`config.mk`:
```
export PLATFORM = asap7
export DESIGN_NAME = seq_signed_divider
export DESIGN_NICKNAME = d
export VERILOG_FILES = /design/src/rtl/seq_signed_divider.sv
export SDC_FILE = /design/constraint.sdc
export NUM_CORES = 1
export LEC_CHECK = 0
export BUFFER_PORTS_ARGS = -buffer_cell BUFx2_ASAP7_75t_R
export CAP_MARGIN = 0
export CORE_ASPECT_RATIO = 0.7
export CORE_MARGIN = 1.2
export CORE_UTILIZATION = 45
export CORNER = TC
export CTS_CLUSTER_DIAMETER = 40
export CTS_CLUSTER_SIZE = 10
export DETAILED_ROUTE_END_ITERATION = 10
export GPL_TIMING_DRIVEN = 0
export PLACE_DENSITY = 0.72
export SYNTH_ARGS = -nofsm -noshare
export SYNTH_HDL_FRONTEND = slang
export SYNTH_SLANG_ARGS = --single-unit
```
`constraint.sdc`:
```
# times in ps, capacitances in fF
create_clock -name clk -period 555 [get_ports clk]
set_input_delay 27.75 -clock clk [delete_from_list [all_inputs] [get_ports clk]]
set_output_delay 27.75 -clock clk [all_outputs]
set_load 1 [all_outputs]
```
`src/rtl/seq_signed_divider.sv`:
```
// Sequential signed divider: a 2W-bit signed dividend divided by a W-bit signed
// divisor using one restoring step per clock on magnitudes, then a single
// sign-correction cycle that also raises the divide-by-zero and overflow flags.
//
// Handshake: the request (start with A/B) is taken only while the FSM is idle;
// busy rises on the accepting edge and stays high through the cycle in which
// ready pulses for one clock. Q/R/dbz/ovf are valid from the ready cycle on and
// hold until the next accepted request reaches its correction cycle.
module seq_signed_divider #(
  parameter int W = 8
) (
  input  logic             clk,
  input  logic             rst,
  input  logic             start,
  input  logic [2*W-1:0]   A,
  input  logic [W-1:0]     B,
  output logic             ready,
  output logic             busy,
  output logic [W-1:0]     Q,
  output logic [W-1:0]     R,
  output logic             dbz,
  output logic             ovf,
  output logic [1:0]       dbg_state
);

  localparam int CW = $clog2(2 * W);
  localparam logic [CW-1:0] LAST_STEP = CW'(2 * W - 1);
  // Largest positive and negative quotient magnitudes that fit W signed bits.
  localparam logic [2*W-1:0] POS_MAX = {{(W + 1){1'b0}}, {(W - 1){1'b1}}};
  localparam logic [2*W-1:0] NEG_MAX = {{W{1'b0}}, 1'b1, {(W - 1){1'b0}}};

  typedef enum logic [1:0] {
    S_IDLE = 2'd0,
    S_DIV  = 2'd1,
    S_FIX  = 2'd2,
    S_DONE = 2'd3
  } state_t;

  state_t         state_q, state_d;
  // Dividend magnitude: high bits shift out into the partial remainder while
  // quotient bits shift in at the bottom, so after 2W steps it holds |quotient|.
  logic [2*W-1:0] dvd_q, dvd_d;
  logic [W:0]     rem_q, rem_d;
  logic [W-1:0]   bmag_q, bmag_d;
  logic           qneg_q, qneg_d;
  logic           rneg_q, rneg_d;
  logic [CW-1:0]  cnt_q, cnt_d;
  logic           ready_q, ready_d;
  logic           busy_q, busy_d;
  logic [W-1:0]   quo_q, quo_d;
  logic [W-1:0]   rmd_q, rmd_d;
  logic           dbz_q, dbz_d;
  logic           ovf_q, ovf_d;

  // Datapath helpers for one restoring step and for the correction cycle.
  logic [W:0]     shifted;
  logic [W+1:0]   trial;
  logic           q_ovf;

  // Next-state and datapath computation for every register.
  always_comb begin
    state_d = state_q;
    dvd_d   = dvd_q;
    rem_d   = rem_q;
    bmag_d  = bmag_q;
    qneg_d  = qneg_q;
    rneg_d  = rneg_q;
    cnt_d   = cnt_q;
    ready_d = ready_q;
    busy_d  = busy_q;
    quo_d   = quo_q;
    rmd_d   = rmd_q;
    dbz_d   = dbz_q;
    ovf_d   = ovf_q;

    // The partial remainder stays below |B| <= 2^(W-1), so its top bit is
    // always zero before the shift and W+1 bits hold the shifted value.
    shifted = {rem_q[W-1:0], dvd_q[2*W-1]};
    trial   = {1'b0, shifted} - {2'b00, bmag_q};
    q_ovf   = qneg_q ? (dvd_q > NEG_MAX) : (dvd_q > POS_MAX);

    case (state_q)
      S_IDLE: begin
        if (start) begin
          // Negation in full width yields the correct unsigned magnitude even
          // for the most negative operand values.
          dvd_d   = A[2*W-1] ? (-A) : A;
          bmag_d  = B[W-1] ? (-B) : B;
          qneg_d  = A[2*W-1] ^ B[W-1];
          rneg_d  = A[2*W-1];
          rem_d   = '0;
          cnt_d   = '0;
          busy_d  = 1'b1;
          state_d = S_DIV;
        end
      end
      S_DIV: begin
        if (!trial[W+1]) begin
          rem_d = trial[W:0];
          dvd_d = {dvd_q[2*W-2:0], 1'b1};
        end else begin
          rem_d = shifted;
          dvd_d = {dvd_q[2*W-2:0], 1'b0};
        end
        cnt_d = cnt_q + 1'b1;
        if (cnt_q == LAST_STEP) begin
          state_d = S_FIX;
        end
      end
      S_FIX: begin
        if (bmag_q == '0) begin
          dbz_d = 1'b1;
          ovf_d = 1'b0;
          quo_d = '0;
          rmd_d = '0;
        end else if (q_ovf) begin
          dbz_d = 1'b0;
          ovf_d = 1'b1;
          quo_d = '0;
          rmd_d = '0;
        end else begin
          dbz_d = 1'b0;
          ovf_d = 1'b0;
          quo_d = qneg_q ? (-dvd_q[W-1:0]) : dvd_q[W-1:0];
          rmd_d = rneg_q ? (-rem_q[W-1:0]) : rem_q[W-1:0];
        end
        ready_d = 1'b1;
        state_d = S_DONE;
      end
      S_DONE: begin
        ready_d = 1'b0;
        busy_d  = 1'b0;
        state_d = S_IDLE;
      end
      default: begin
        state_d = S_IDLE;
      end
    endcase
  end

  // Single register stage for FSM, datapath and outputs; reset abandons work.
  always_ff @(posedge clk) begin
    if (rst) begin
      state_q <= S_IDLE;
      dvd_q   <= '0;
      rem_q   <= '0;
      bmag_q  <= '0;
      qneg_q  <= 1'b0;
      rneg_q  <= 1'b0;
      cnt_q   <= '0;
      ready_q <= 1'b0;
      busy_q  <= 1'b0;
      quo_q   <= '0;
      rmd_q   <= '0;
      dbz_q   <= 1'b0;
      ovf_q   <= 1'b0;
    end else begin
      state_q <= state_d;
      dvd_q   <= dvd_d;
      rem_q   <= rem_d;
      bmag_q  <= bmag_d;
      qneg_q  <= qneg_d;
      rneg_q  <= rneg_d;
      cnt_q   <= cnt_d;
      ready_q <= ready_d;
      busy_q  <= busy_d;
      quo_q   <= quo_d;
      rmd_q   <= rmd_d;
      dbz_q   <= dbz_d;
      ovf_q   <= ovf_d;
    end
  end

  assign ready     = ready_q;
  assign busy      = busy_q;
  assign Q         = quo_q;
  assign R         = rmd_q;
  assign dbz       = dbz_q;
  assign ovf       = ovf_q;
  assign dbg_state = state_q;

endmodule

```
== Yosys cells after proc, flatten, opt, wreduce, memory -nomap -nowiden ==
Index checks and enable logic that the tools add are counted.

* Register bits: 60
* Latch bits: 0
* Memory bits (writable): 0
* ROM bits: 0
* Input bits: 27
* Output and inout port bits: 22
* Logic and storage cells: 63
* Memories kept: 0

* $add $sub $neg: 6
* Multipliers: 0
* Div/mod/pow operators: 0
* Order comparisons: 2
* Equality and inequality tests: 6
* Shift operators: 0
* Multiplexer cells: 26
* Bitwise logic cells: 1
* Reductions and logical operators: 9

{| class="wikitable"
|+ Operators by type and width
! kind !! count
|-
| $mux 8 || 9
|-
| $mux 16 || 2
|-
| $pmux 16 s2 || 1
|-
| $neg 8->8 || 3
|-
| $gt 16x7->1 const B || 1
|-
| $gt 16x8->1 const B || 1
|-
| $neg 16->16 || 1
|-
| $pmux 8 s2 || 1
|-
| $sub 9x8->10 || 1
|-
| $logic_not 8->1 || 1
|-
| $pmux 2 s4 || 1
|-
| $pmux 4 s2 || 1
|-
| $reduce_and 2->1 || 4
|-
| $mux 1 || 6
|-
| $reduce_bool 2->1 || 3
|-
| $add 4x1->4 const B || 1
|-
| $eq 2x2->1 const B || 2
|-
| $eq 4x4->1 const B || 1
|-
| $mux 2 || 2
|-
| $mux 4 || 1
|-
| $ne 2x2->1 const B || 2
|-
| $pmux 1 s2 || 2
|-
| $eq 2x1->1 const B || 1
|-
| $logic_not 2->1 || 1
|-
| $xor 1x1->1 || 1
|}

== Logic depth before layout (Yosys ltp) ==
Gate-level depths: netlist (run 1).

* Depth in word-level cells: 4
* Mapped depth: 10
* Mapped depth without buffers: 10

== Worst setup path before layout (run 1) ==
No wires, ideal clock.

* Path kind: register to register
* From: register bmag_q[0]
* To: register rem_q[6]
* Setup time: 19.3 ps
* Data arrival time: 300.9 ps
* Path slack: 234.8 ps
* Stages on the path, launching flop included: 11
* Path buffers: 0
* Path through: DFFHQNx1 > INVx1 > NAND2x1 > FAx1 > INVx1 > MAJx2 > MAJx2 > MAJx2 > MAJx2 > XNOR2x2 > AO21x1

* Longest elaborated chain between the ends: 3

{| class="wikitable"
|+ Ends and longest elaborated chain
! what !! RTL line !! RTL
|-
| start, declared || 44 || <nowiki>logic [W-1:0] bmag_q, bmag_d;</nowiki>
|-
| start signal, assigned || 161 || <nowiki>bmag_q <= bmag_d;</nowiki>
|-
| $sub 9x8->10 || 79 || <nowiki>trial = {1'b0, shifted} - {2'b00, bmag_q};</nowiki>
|-
| $mux 8 || 98 || <nowiki>if (!trial[W+1]) begin</nowiki>
|-
| $pmux 8 s2 || 82 || <nowiki>case (state_q)</nowiki>
|-
| end signal, assigned || 160 || <nowiki>rem_q <= rem_d;</nowiki>
|-
| end, declared || 43 || <nowiki>logic [W:0] rem_q, rem_d;</nowiki>
|}

Every way passes these cells.
A chain may end at the register's enable or synchronous reset.

== Final worst setup path (run 1) ==
* From: register rem_q[0]
* To: register rem_q[6]

* Longest elaborated chain between the ends: 3

{| class="wikitable"
|+ Ends and longest elaborated chain
! what !! RTL line
|-
| $sub 9x8->10 || 79
|-
| $mux 8 || 98
|-
| $pmux 8 s2 || 82
|}

Every way passes these cells.

==> impl_metrics.csv, run 1 <==
group,metric,value,unit
final_layout,area_growth,13.4,%
critical_path,cp_slowest_cell,"DFFHQNx1",
global_route,grt_pass1_wl,1830,um
cts,htree_levels,3,
cts,cts.path.max_buffers,2,
timing,period_share,0.614,
power_and_ir_drop,p_leak,55.8,nW
final_layout,drive_gt1_frac,0.460,
yosys,yosys.area.top_type,"DFFHQNx1",
timing,rsz0062_at_grt,"false",
detailed_routing,wl_per_cell,2.09,um
yosys,synth_flop_cell,"DFFHQNx1",
critical_path,required,605,ps
detailed_routing,num_vias,4146,
cts,post_cts_resized,0,
critical_path,cp_top_family,"adder cells",
detailed_routing,wl,1180,um
cts,cts_tree,"built",
cts,clkSinkCount,60,
timing,tightest_slew,75.0,ps
yosys,synthCells,434,
yosys,yosys-top-cells-count,"60 x DFFHQNx1, 46 x INVx1, 35 x OA21x2",
die,rows,33,
critical_path,critPathMaxFanout,5,
timing,layout_setup_ws,214,ps
yosys,yosys_warnings,1,
yosys,synth_comb_area_leader,"compound AO/OA/AOI/OAI gates",
power_and_ir_drop,vdd_ir_drop_max,1480,uV
detailed_routing,antenna_left,0,
timing,drv_slew,0,
cts,cts-root-buf,"BUFx4",
critical_path,cp_num_buf_inv,2,
yosys,syn_area_per_cell,0.127,um^2
cts,numCtsBuffers,9,
critical_path,crit_path_frequent_cell,"MAJx2",
detailed_routing,dr.pass1.iters,4,
yosys,synth_area_leaders,"DFFHQNx1 32%, XNOR2x2 8.4%, OA21x2 6.5%",
die,core,117,um^2
yosys,synth-seq-area-share,0.317,
detailed_routing,drt_iter0_drc,60,
cts,cts_setup_buffers,0,
cts,hold_buffers,4,
yosys,synthXorXnorAreaFrac,0.126,
die,io_pins,49,
yosys,synth_top_cell_area_share,0.317,
die,start_util,0.470,
critical_path,cpPeakStageDelay,70,ps
yosys,yosysUniqueCellTypes,34,
global_route,grt_pass1_vias,3716,
placed_design,io_buffers,46,
critical_path,startpoint_type,"register",
critical_path,arrival,390,ps
flow_run,max_cap_viol_count,0,
detailed_routing,via_per_inst,7.33,
die,dieArea,182,um^2
die,die_x,15.6,um
placed_design,place_congestion,0.564,
placed_design,hpwl,931,um
cts,clkTransAtPathRegs,21,ps
timing,hold_slack,4.34,ps
global_route,gr-total-overflow,0,
placed_design,pre_cts_slack,215,ps
timing,slew_headroom,0.766,
final_layout,fin_nets,523,
global_route,grt_start_max_net_pins,11,
timing,fmaxAchievable,2940,MHz
global_route,grt_usage,0.0792,
detailed_routing,drc_errors,0,
yosys,synth_nets,462,
timing,hold_viol_final,0,
yosys,synth-simple-area-share,0.200,
yosys,synthesis.area,55.2,um^2
yosys,synth_most_common_cell,"DFFHQNx1",
status,run_status,"finished, final reports clean",
power_and_ir_drop,p_per_area,6600,nW/um^2
timing,finalCriticalPeriod,341,ps
cts,clk_latency,62,ps
hold_path,hold_class,"primary input to register",
yosys,ys_ff_latch,60,
yosys,async_reset_ff_frac,0,
final_layout,num_antenna_cells,0,
die,dieHeight,11.7,um
yosys,synth_compound_area_frac,0.272,
critical_path,crit_type,"register to register",
timing,skew,3.65,ps
critical_path,end_kind,"register",
critical_path,crit_chain,"INVx1 -> FAx1 -> INVx1 -> MAJx2 -> MAJx2 -> MAJx2 -> MAJx2 -> XNOR2x2 -> AO21x1",
timing,finalSetupViolations,0,
timing,tns,0,ps
yosys,synthAdderAreaFrac,0.0132,
==> metal layers <==
metal  up-vias  routed length (um)  global-route usage
M6           0                   0                   0
M4          31                 109              0.0276
M3         222                 503               0.138
M2        2270                 537               0.201
M7           -                   0                   0
M5           0                  33              0.0216
M1        1623                   -                   -
==> report_power, final <==
part	switching (mW)	total [mW]	internal [mW]
clock	0.0472	0.102	0.0552
combinational	0.0759	0.152	0.0760
sequential	0.0132	0.158	0.145
==> worst register-to-register path, stage delays in order, from the launching register on <==
cell	delay [ps]
DFFHQNx1	70
INVx1	37
FAx1	40
INVx1	17
MAJx2	31
MAJx2	30
MAJx2	29
MAJx2	28
XNOR2x2	29
AO21x1	18
==> cell families after synthesis <==
logic type,after synthesis
AO/OA/AOI/OAI,131
XOR/XNOR,43
adder cells (fa/ha/maj),5
buffers and inverters,73
flip-flops,60
AND/OR/NAND/NOR,122
==> registers in the layout, indices dropped and copies added, names as in the netlist <==
name / count
Q: 8
R: 8
bmag_q: 8
busy: 1
cnt_q: 4
dbg_state: 2
dbz: 1
dvd_q: 16
ovf: 1
qneg_q: 1
ready: 1
rem_q: 8
rneg_q: 1
==> placed cells by master, fill, tap and decap left out, types with 9 or more instances in the layout <==
master / instances
BUFx2: 76
DFFHQNx1: 60
INVx1: 46
OA21x2: 35
AND2x2: 32
XNOR2x2: 29
NAND2x1: 26
AO32x1: 22
OR3x1: 21
AO21x1: 19
OA211x2: 14
NOR2x1: 13
XOR2x2: 11
AOI21x1: 10
OAI22x1: 9
BUFx4: 9
==> worst paths after layout <==
check                         from               endpoint  slack, ps  cells after the start
min reg2reg      R[7]$_SDFFE_PP0P_      R[7]$_SDFFE_PP0P_         70                      2
max reg2reg  rem_q[0]$_SDFFE_PP0P_  rem_q[6]$_SDFFE_PP0P_        214                      9
min                           A[9]  dvd_q[9]$_SDFFE_PP0P_          4                      3
max          rem_q[0]$_SDFFE_PP0P_  rem_q[6]$_SDFFE_PP0P_        214                      9
==> cell type report <==
type / count / area [um^2]
Inverter: 47 / 2.07
Timing Repair Buffer: 50 / 3.65
Clock buffer: 14 / 1.68
Clock inverter: 2 / 0.146
Tap cell: 66 / 1.92
Fill cell: 594 / 54.8
Buffer: 26 / 1.90
Sequential cell: 60 / 17.5
Multi-Input combinational cell: 301 / 33.7
==> per-stage QoR <==
step                total power, mW  cells  utilization  instance area, um^2
finish                        0.413    566        0.533                 62.6
global route                  0.425    566        0.533                 62.6
CTS                           0.413    566        0.533                 62.6
detailed placement            0.314    546        0.515                 60.4
global placement              0.311    546        0.515                 60.4
floorplan                     0.291    434            -                 55.2
No activity file was read; power rests on OpenSTA's default activity.
==> inputs of run 2 (changes only) <==
- clock period: 555 -> 320 ps (I/O delays scaled with it)
==> impl_metrics.csv, run 2 (same netlist as run 1, synthesis figures left out) <==
group,metric,value,unit
cts,htree_levels,3,
detailed_routing,num_vias,4203,
hold_path,worstHoldStart,"A[14]",
final_layout,utilization,0.543,
final_layout,final_common_cell,"BUFx2",
critical_path,cp_slowest_cell,"DFFHQNx1",
final_layout,num_antenna_cells,0,
final_layout,area_growth,15.6,%
timing,finalCriticalPeriod,313,ps
power_and_ir_drop,p_per_area,12000,nW/um^2
critical_path,cp_top_family,"adder cells",
placed_design,place_congestion,0.562,
timing,drv_slew,0,
placed_design,hpwl,934,um
detailed_routing,via_per_inst,7.32,
timing,fmaxAchievable,3200,MHz
critical_path,arrival,364,ps
detailed_routing,wl_m2,506,um
critical_path,startpoint_type,"register",
power_and_ir_drop,vdd_ir_drop_max,3810,uV
final_layout,final_cell_mix,"81 x BUFx2, 59 x DFFHQNx1, 45 x INVx1",
cts,numCtsBuffers,9,
critical_path,crit_path_frequent_cell,"MAJx2",
cts,cts.path.max_buffers,2,
detailed_routing,antenna_left,0,
timing,finalSetupViolations,0,
detailed_routing,drt_iter0_drc,73,
global_route,grt_use_m3,0.145,
global_route,grt_pass1_vias,3815,
detailed_routing,wl,1200,um
hold_path,hold_class,"primary input to register",
critical_path,worstReg2RegStart,"bmag_q[0]$_SDFFE_PP0P_",
detailed_routing,drc_errors,0,
power_and_ir_drop,power,0.764,mW
final_layout,largest_register,"dvd_q",
global_route,busiest_layer,"M2",
cts,clkSinkCount,60,
die,dieHeight,11.7,um
detailed_routing,wl_per_cell,2.09,um
final_layout,drive_gt1_frac,0.472,
cts,cts_tree,"built",
timing,period_share,0.977,
status,run_status,"finished, final reports clean",
critical_path,required,371,ps
power_and_ir_drop,p_leak,57.8,nW
placed_design,io_buffers,46,
detailed_routing,wl_m3,518,um
timing,skew,4.10,ps
global_route,grt_start_max_net_pins,11,
critical_path,crit_type,"register to register",
critical_path,cp_num_buf_inv,2,
final_layout,largest_reg_flops,16,
critical_path,cpPeakStageDelay,55,ps
global_route,gr-total-overflow,0,
die,io_pins,49,
timing,layout_setup_ws,7.23,ps
timing,slew_headroom,0.790,
critical_path,crit_chain,"INVx1 -> NAND2x1 -> FAx1 -> INVx1 -> MAJx2 -> MAJx2 -> MAJx2 -> MAJx2 -> XNOR2x2 -> AO21x1",
global_route,grt_pass1_wl,1880,um
timing,tightest_slew,67.4,ps
detailed_routing,wl_m4,141,um
cts,clk_latency,63,ps
global_route,m2_usage,0.198,
die,core,117,um^2
critical_path,end_kind,"register",
detailed_routing,dr.pass1.iters,3,
flow_run,max_cap_viol_count,0,
global_route,grt_usage,0.0805,
die,die_x,15.6,um
cts,clkTransAtPathRegs,21,ps
critical_path,critPathLaunch,"bmag_q[0]$_SDFFE_PP0P_",
placed_design,pre_cts_slack,-14.4,ps
global_route,use_m4,0.0306,
timing,rsz0062_at_grt,"false",
timing,hold_viol_final,0,
die,dieArea,182,um^2
die,rows,33,
die,start_util,0.470,
final_layout,fin_nets,531,
critical_path,critPathMaxFanout,3,
cts,cts-root-buf,"BUFx4",
[run 2: cell count changes in the layout (fill, tap and decap cells not counted), sizes merged]
cell / delta
BUF: +10
INV: -2
[run 2: power breakdown]
part / leakage (nW) / internal, mW / switching, mW
logic: 41.3 / 0.135 / 0.133
registers: 13.4 / 0.252 / 0.0227
clock network: 3.12 / 0.137 / 0.0834
[run 2: final timing paths]
| path | end | slack [ps] | depth (start not counted) |
|---|---|---|---|
| worst max-delay path | rem_q[6]$_SDFFE_PP0P_ | 7 | 10 |
| worst min-delay path | dvd_q[14]$_SDFFE_PP0P_ | 2 | 4 |
| worst max register to register | rem_q[6]$_SDFFE_PP0P_ | 7 | 10 |
| worst min register to register | R[7]$_SDFFE_PP0P_ | 71 | 2 |
[run 2: timing repair]
item,in CTS,in global routing
cloned,0,0
resized for setup,1,1
endpoints found under the setup margin,3,1
setup buffers,2,1
hold endpoints to repair,7,1
hold buffers,8,1
[run 2: through the flow]
step	instances	TNS, ps	hold slack, ps	cell area, um^2
4_1_cts	572	-0.0208	0.108	63.6
2_1_floorplan	434	0	27.9	55.2
6_report	574	0	2.44	63.8
3_3_place_gp	546	-12.4	48.1	60.4
3_5_place_dp	546	-14.4	48.4	60.4
5_1_grt	574	0	1.73	63.8
[run 2: worst register-to-register path: cells and delay by family, from the launching register on]
family / cells / stage delay (ps)
compound gates: 1 / 17
xor+xnor: 1 / 29
fa+ha+maj: 5 / 149
buf+inv: 2 / 34
flops: 1 / 55
simple gates: 1 / 17
[run 2: final cells by class]
cell class | count | area (um^2)
Sequential cell | 60 | 17.5
Buffer | 26 | 1.90
Multi-Input combinational cell | 301 | 33.7
Timing Repair Buffer | 58 | 4.33
Fill cell | 621 | 53.6
Tap cell | 66 | 1.92
Inverter | 47 | 2.08
Clock buffer | 16 | 2.32
[run 2: layer usage]
metal,up-vias,part of all wire
M1,1639,-
M3,271,0.43
M7,-,0
M2,2258,0.42
M5,0,0.026
M6,0,0
M4,35,0.12
==> inputs of run 3 (changes only) <==
- PLACE_DENSITY: 0.72 -> 0.74
- clock period: 320 -> 280 ps (I/O delays scaled with it)
==> impl_metrics.csv, run 3 (same netlist as run 1, synthesis figures left out) <==
group,metric,value,unit
final_layout,n_fill_cell,624,
detailed_routing,drt_iter0_drc,79,
global_route,grt_start_max_net_pins,12,
placed_design,io_buffers,46,
power_and_ir_drop,vdd_ir_drop_max,3800,uV
detailed_routing,via_per_inst,7.08,
placed_design,dpl-instance-area,60.5,um^2
global_route,gr-total-overflow,0,
final_layout,largest_register,"dvd_q",
final_layout,final_cells,611,
placed_design,dp.cells,546,
cts,cts.path.max_buffers,2,
critical_path,required,333,ps
detailed_routing,drc_errors,0,
placed_design,place_congestion,0.582,
critical_path,crit_type,"register to register",
timing,slew_headroom,0.779,
global_route,grt_usage,0.0851,
critical_path,startpoint_type,"register",
die,rows,33,
critical_path,rrSetupSlack,-22,ps
cts,clk_latency,64,ps
cts,cts_tree,"built",
die,die_x,15.6,um
critical_path,arrival,355,ps
critical_path,critPathMaxFanout,4,
final_layout,area_growth,23.1,%
detailed_routing,antenna_left,0,
detailed_routing,wl,1270,um
global_route,grt_pass1_vias,3989,
final_layout,drive_gt1_frac,0.528,
final_layout,largest_reg_flops,16,
die,dieArea,182,um^2
power_and_ir_drop,p_per_area,13900,nW/um^2
status,failed_checks,"negative setup slack",
timing,tightest_slew,70.6,ps
timing,hold_viol_final,0,
timing,period_share,1.08,
timing,finalCriticalPeriod,302,ps
timing,skew,4.12,ps
placed_design,hpwl,925,um
timing,layout_setup_ws,-22.5,ps
timing,rsz0062_at_grt,"true",
timing,fmaxAchievable,3310,MHz
flow_run,max_cap_viol_count,0,
die,start_util,0.470,
detailed_routing,num_vias,4326,
cts,htree_levels,3,
hold_path,hold_depth,4,
final_layout,stdcell_area,67.9,um^2
timing,drv_slew,0,
hold_path,hold_class,"primary input to register",
die,core,117,um^2
critical_path,worstReg2RegStart,"rem_q[0]$_SDFFE_PP0P_",
status,run_status,"finished with violations",
final_layout,final_common_cell,"BUFx2",
power_and_ir_drop,p_leak,65.3,nW
final_layout,num_antenna_cells,0,
cts,clkTransAtPathRegs,22,ps
die,dieHeight,11.7,um
cts,numCtsBuffers,9,
hold_path,hold_end,"dvd_q[3]$_SDFFE_PP0P_",
detailed_routing,wl_per_cell,2.08,um
detailed_routing,dr.pass1.iters,4,
critical_path,end_kind,"register",
global_route,grt_pass1_wl,1980,um
die,io_pins,49,
timing,tns,-52.9,ps
critical_path,rr_endpoint,"rem_q[6]$_SDFFE_PP0P_",
cts,cts-root-buf,"BUFx4",
final_layout,final_cell_mix,"79 x BUFx2, 56 x DFFHQNx1, 40 x INVx1",
timing,finalSetupViolations,7,
critical_path,r2r_cells,9,
final_layout,fin_nets,568,
hold_path,worstHoldStart,"A[3]",
cts,clkSinkCount,60,
run 3: layout make-up:
type | count | area, um^2 | share of cell area
timing repair buffer | 94 | 7.61 | 0.112
clock buffer | 14 | 2.32 | 0.0341
clock inverter | 2 | 0.175 | 0.00258
inverter | 47 | 2.17 | 0.0320
sequential | 60 | 17.6 | 0.258
buffer | 26 | 2.08 | 0.0307
multi-input combinational | 302 | 34.1 | 0.502
tap | 66 | 1.92 | 0.0283
run 3: worst max path at each step:
| stage | startpoint | endpoint | slack (ps) | depth (start not counted) |
|---|---|---|---|---|
| global placement | rem_q[0]$_SDFFE_PP0P_ | rem_q[6]$_SDFFE_PP0P_ | -55 | 9 |
| finish | rem_q[0]$_SDFFE_PP0P_ | rem_q[6]$_SDFFE_PP0P_ | -22 | 9 |
| detailed placement | rem_q[0]$_SDFFE_PP0P_ | rem_q[6]$_SDFFE_PP0P_ | -58 | 9 |
| floorplan | bmag_q[0]$_SDFFE_PP0P_ | rem_q[6]$_SDFFE_PP0P_ | -37 | 10 |
| global route | rem_q[0]$_SDFFE_PP0P_ | rem_q[6]$_SDFFE_PP0P_ | -28 | 9 |
| CTS | rem_q[0]$_SDFFE_PP0P_ | rem_q[6]$_SDFFE_PP0P_ | -27 | 9 |
run 3: layer usage:
metal / vias up / routed length, um / track usage
M1: 1714 / - / -
M2: 2329 / 534 / 0.216
M3: 247 / 563 / 0.150
M4: 36 / 140 / 0.0286
M5: 0 / 34 / 0.0221
M6: 0 / 0 / 0
M7: - / 0 / 0
run 3: power breakdown:
group	total, mW	switching (mW)	internal, mW
combinational	0.360	0.170	0.189
clock	0.272	0.104	0.168
sequential	0.310	0.0223	0.288
run 3: timing repair:
item                                    CTS  global route
gates cloned                              1             0
hold buffers                             12             0
endpoints found under the setup margin   29            33
hold endpoints to repair                 10             0
gates resized for setup                  11            17
setup buffers                            19            19
pin swaps                                12            17
run 3: stage by stage:
| stage | setup WS [ps] | hold WS (ps) | power [mW] | utilization |
|---|---|---|---|---|
| after floorplan | -37.1 | 25.9 | 0.577 | - |
| after global placement | -54.8 | 45.6 | 0.618 | 0.515 |
| after detailed placement | -58.3 | 45.6 | 0.622 | 0.515 |
| after CTS | -26.9 | 0.659 | 0.913 | 0.561 |
| after global routing | -27.5 | 0.101 | 0.964 | 0.579 |
| final | -22.5 | 1.38 | 0.942 | 0.579 |
run 3: critical path, stage by stage, from the launching register on:
cell and delay, ps:
DFFHQNx1 72, INVx2 18, FAx1 29, INVx1 14
MAJx2 28, MAJx2 29, MAJx2 29, MAJx2 26
XNOR2x2 28, AO21x1 17
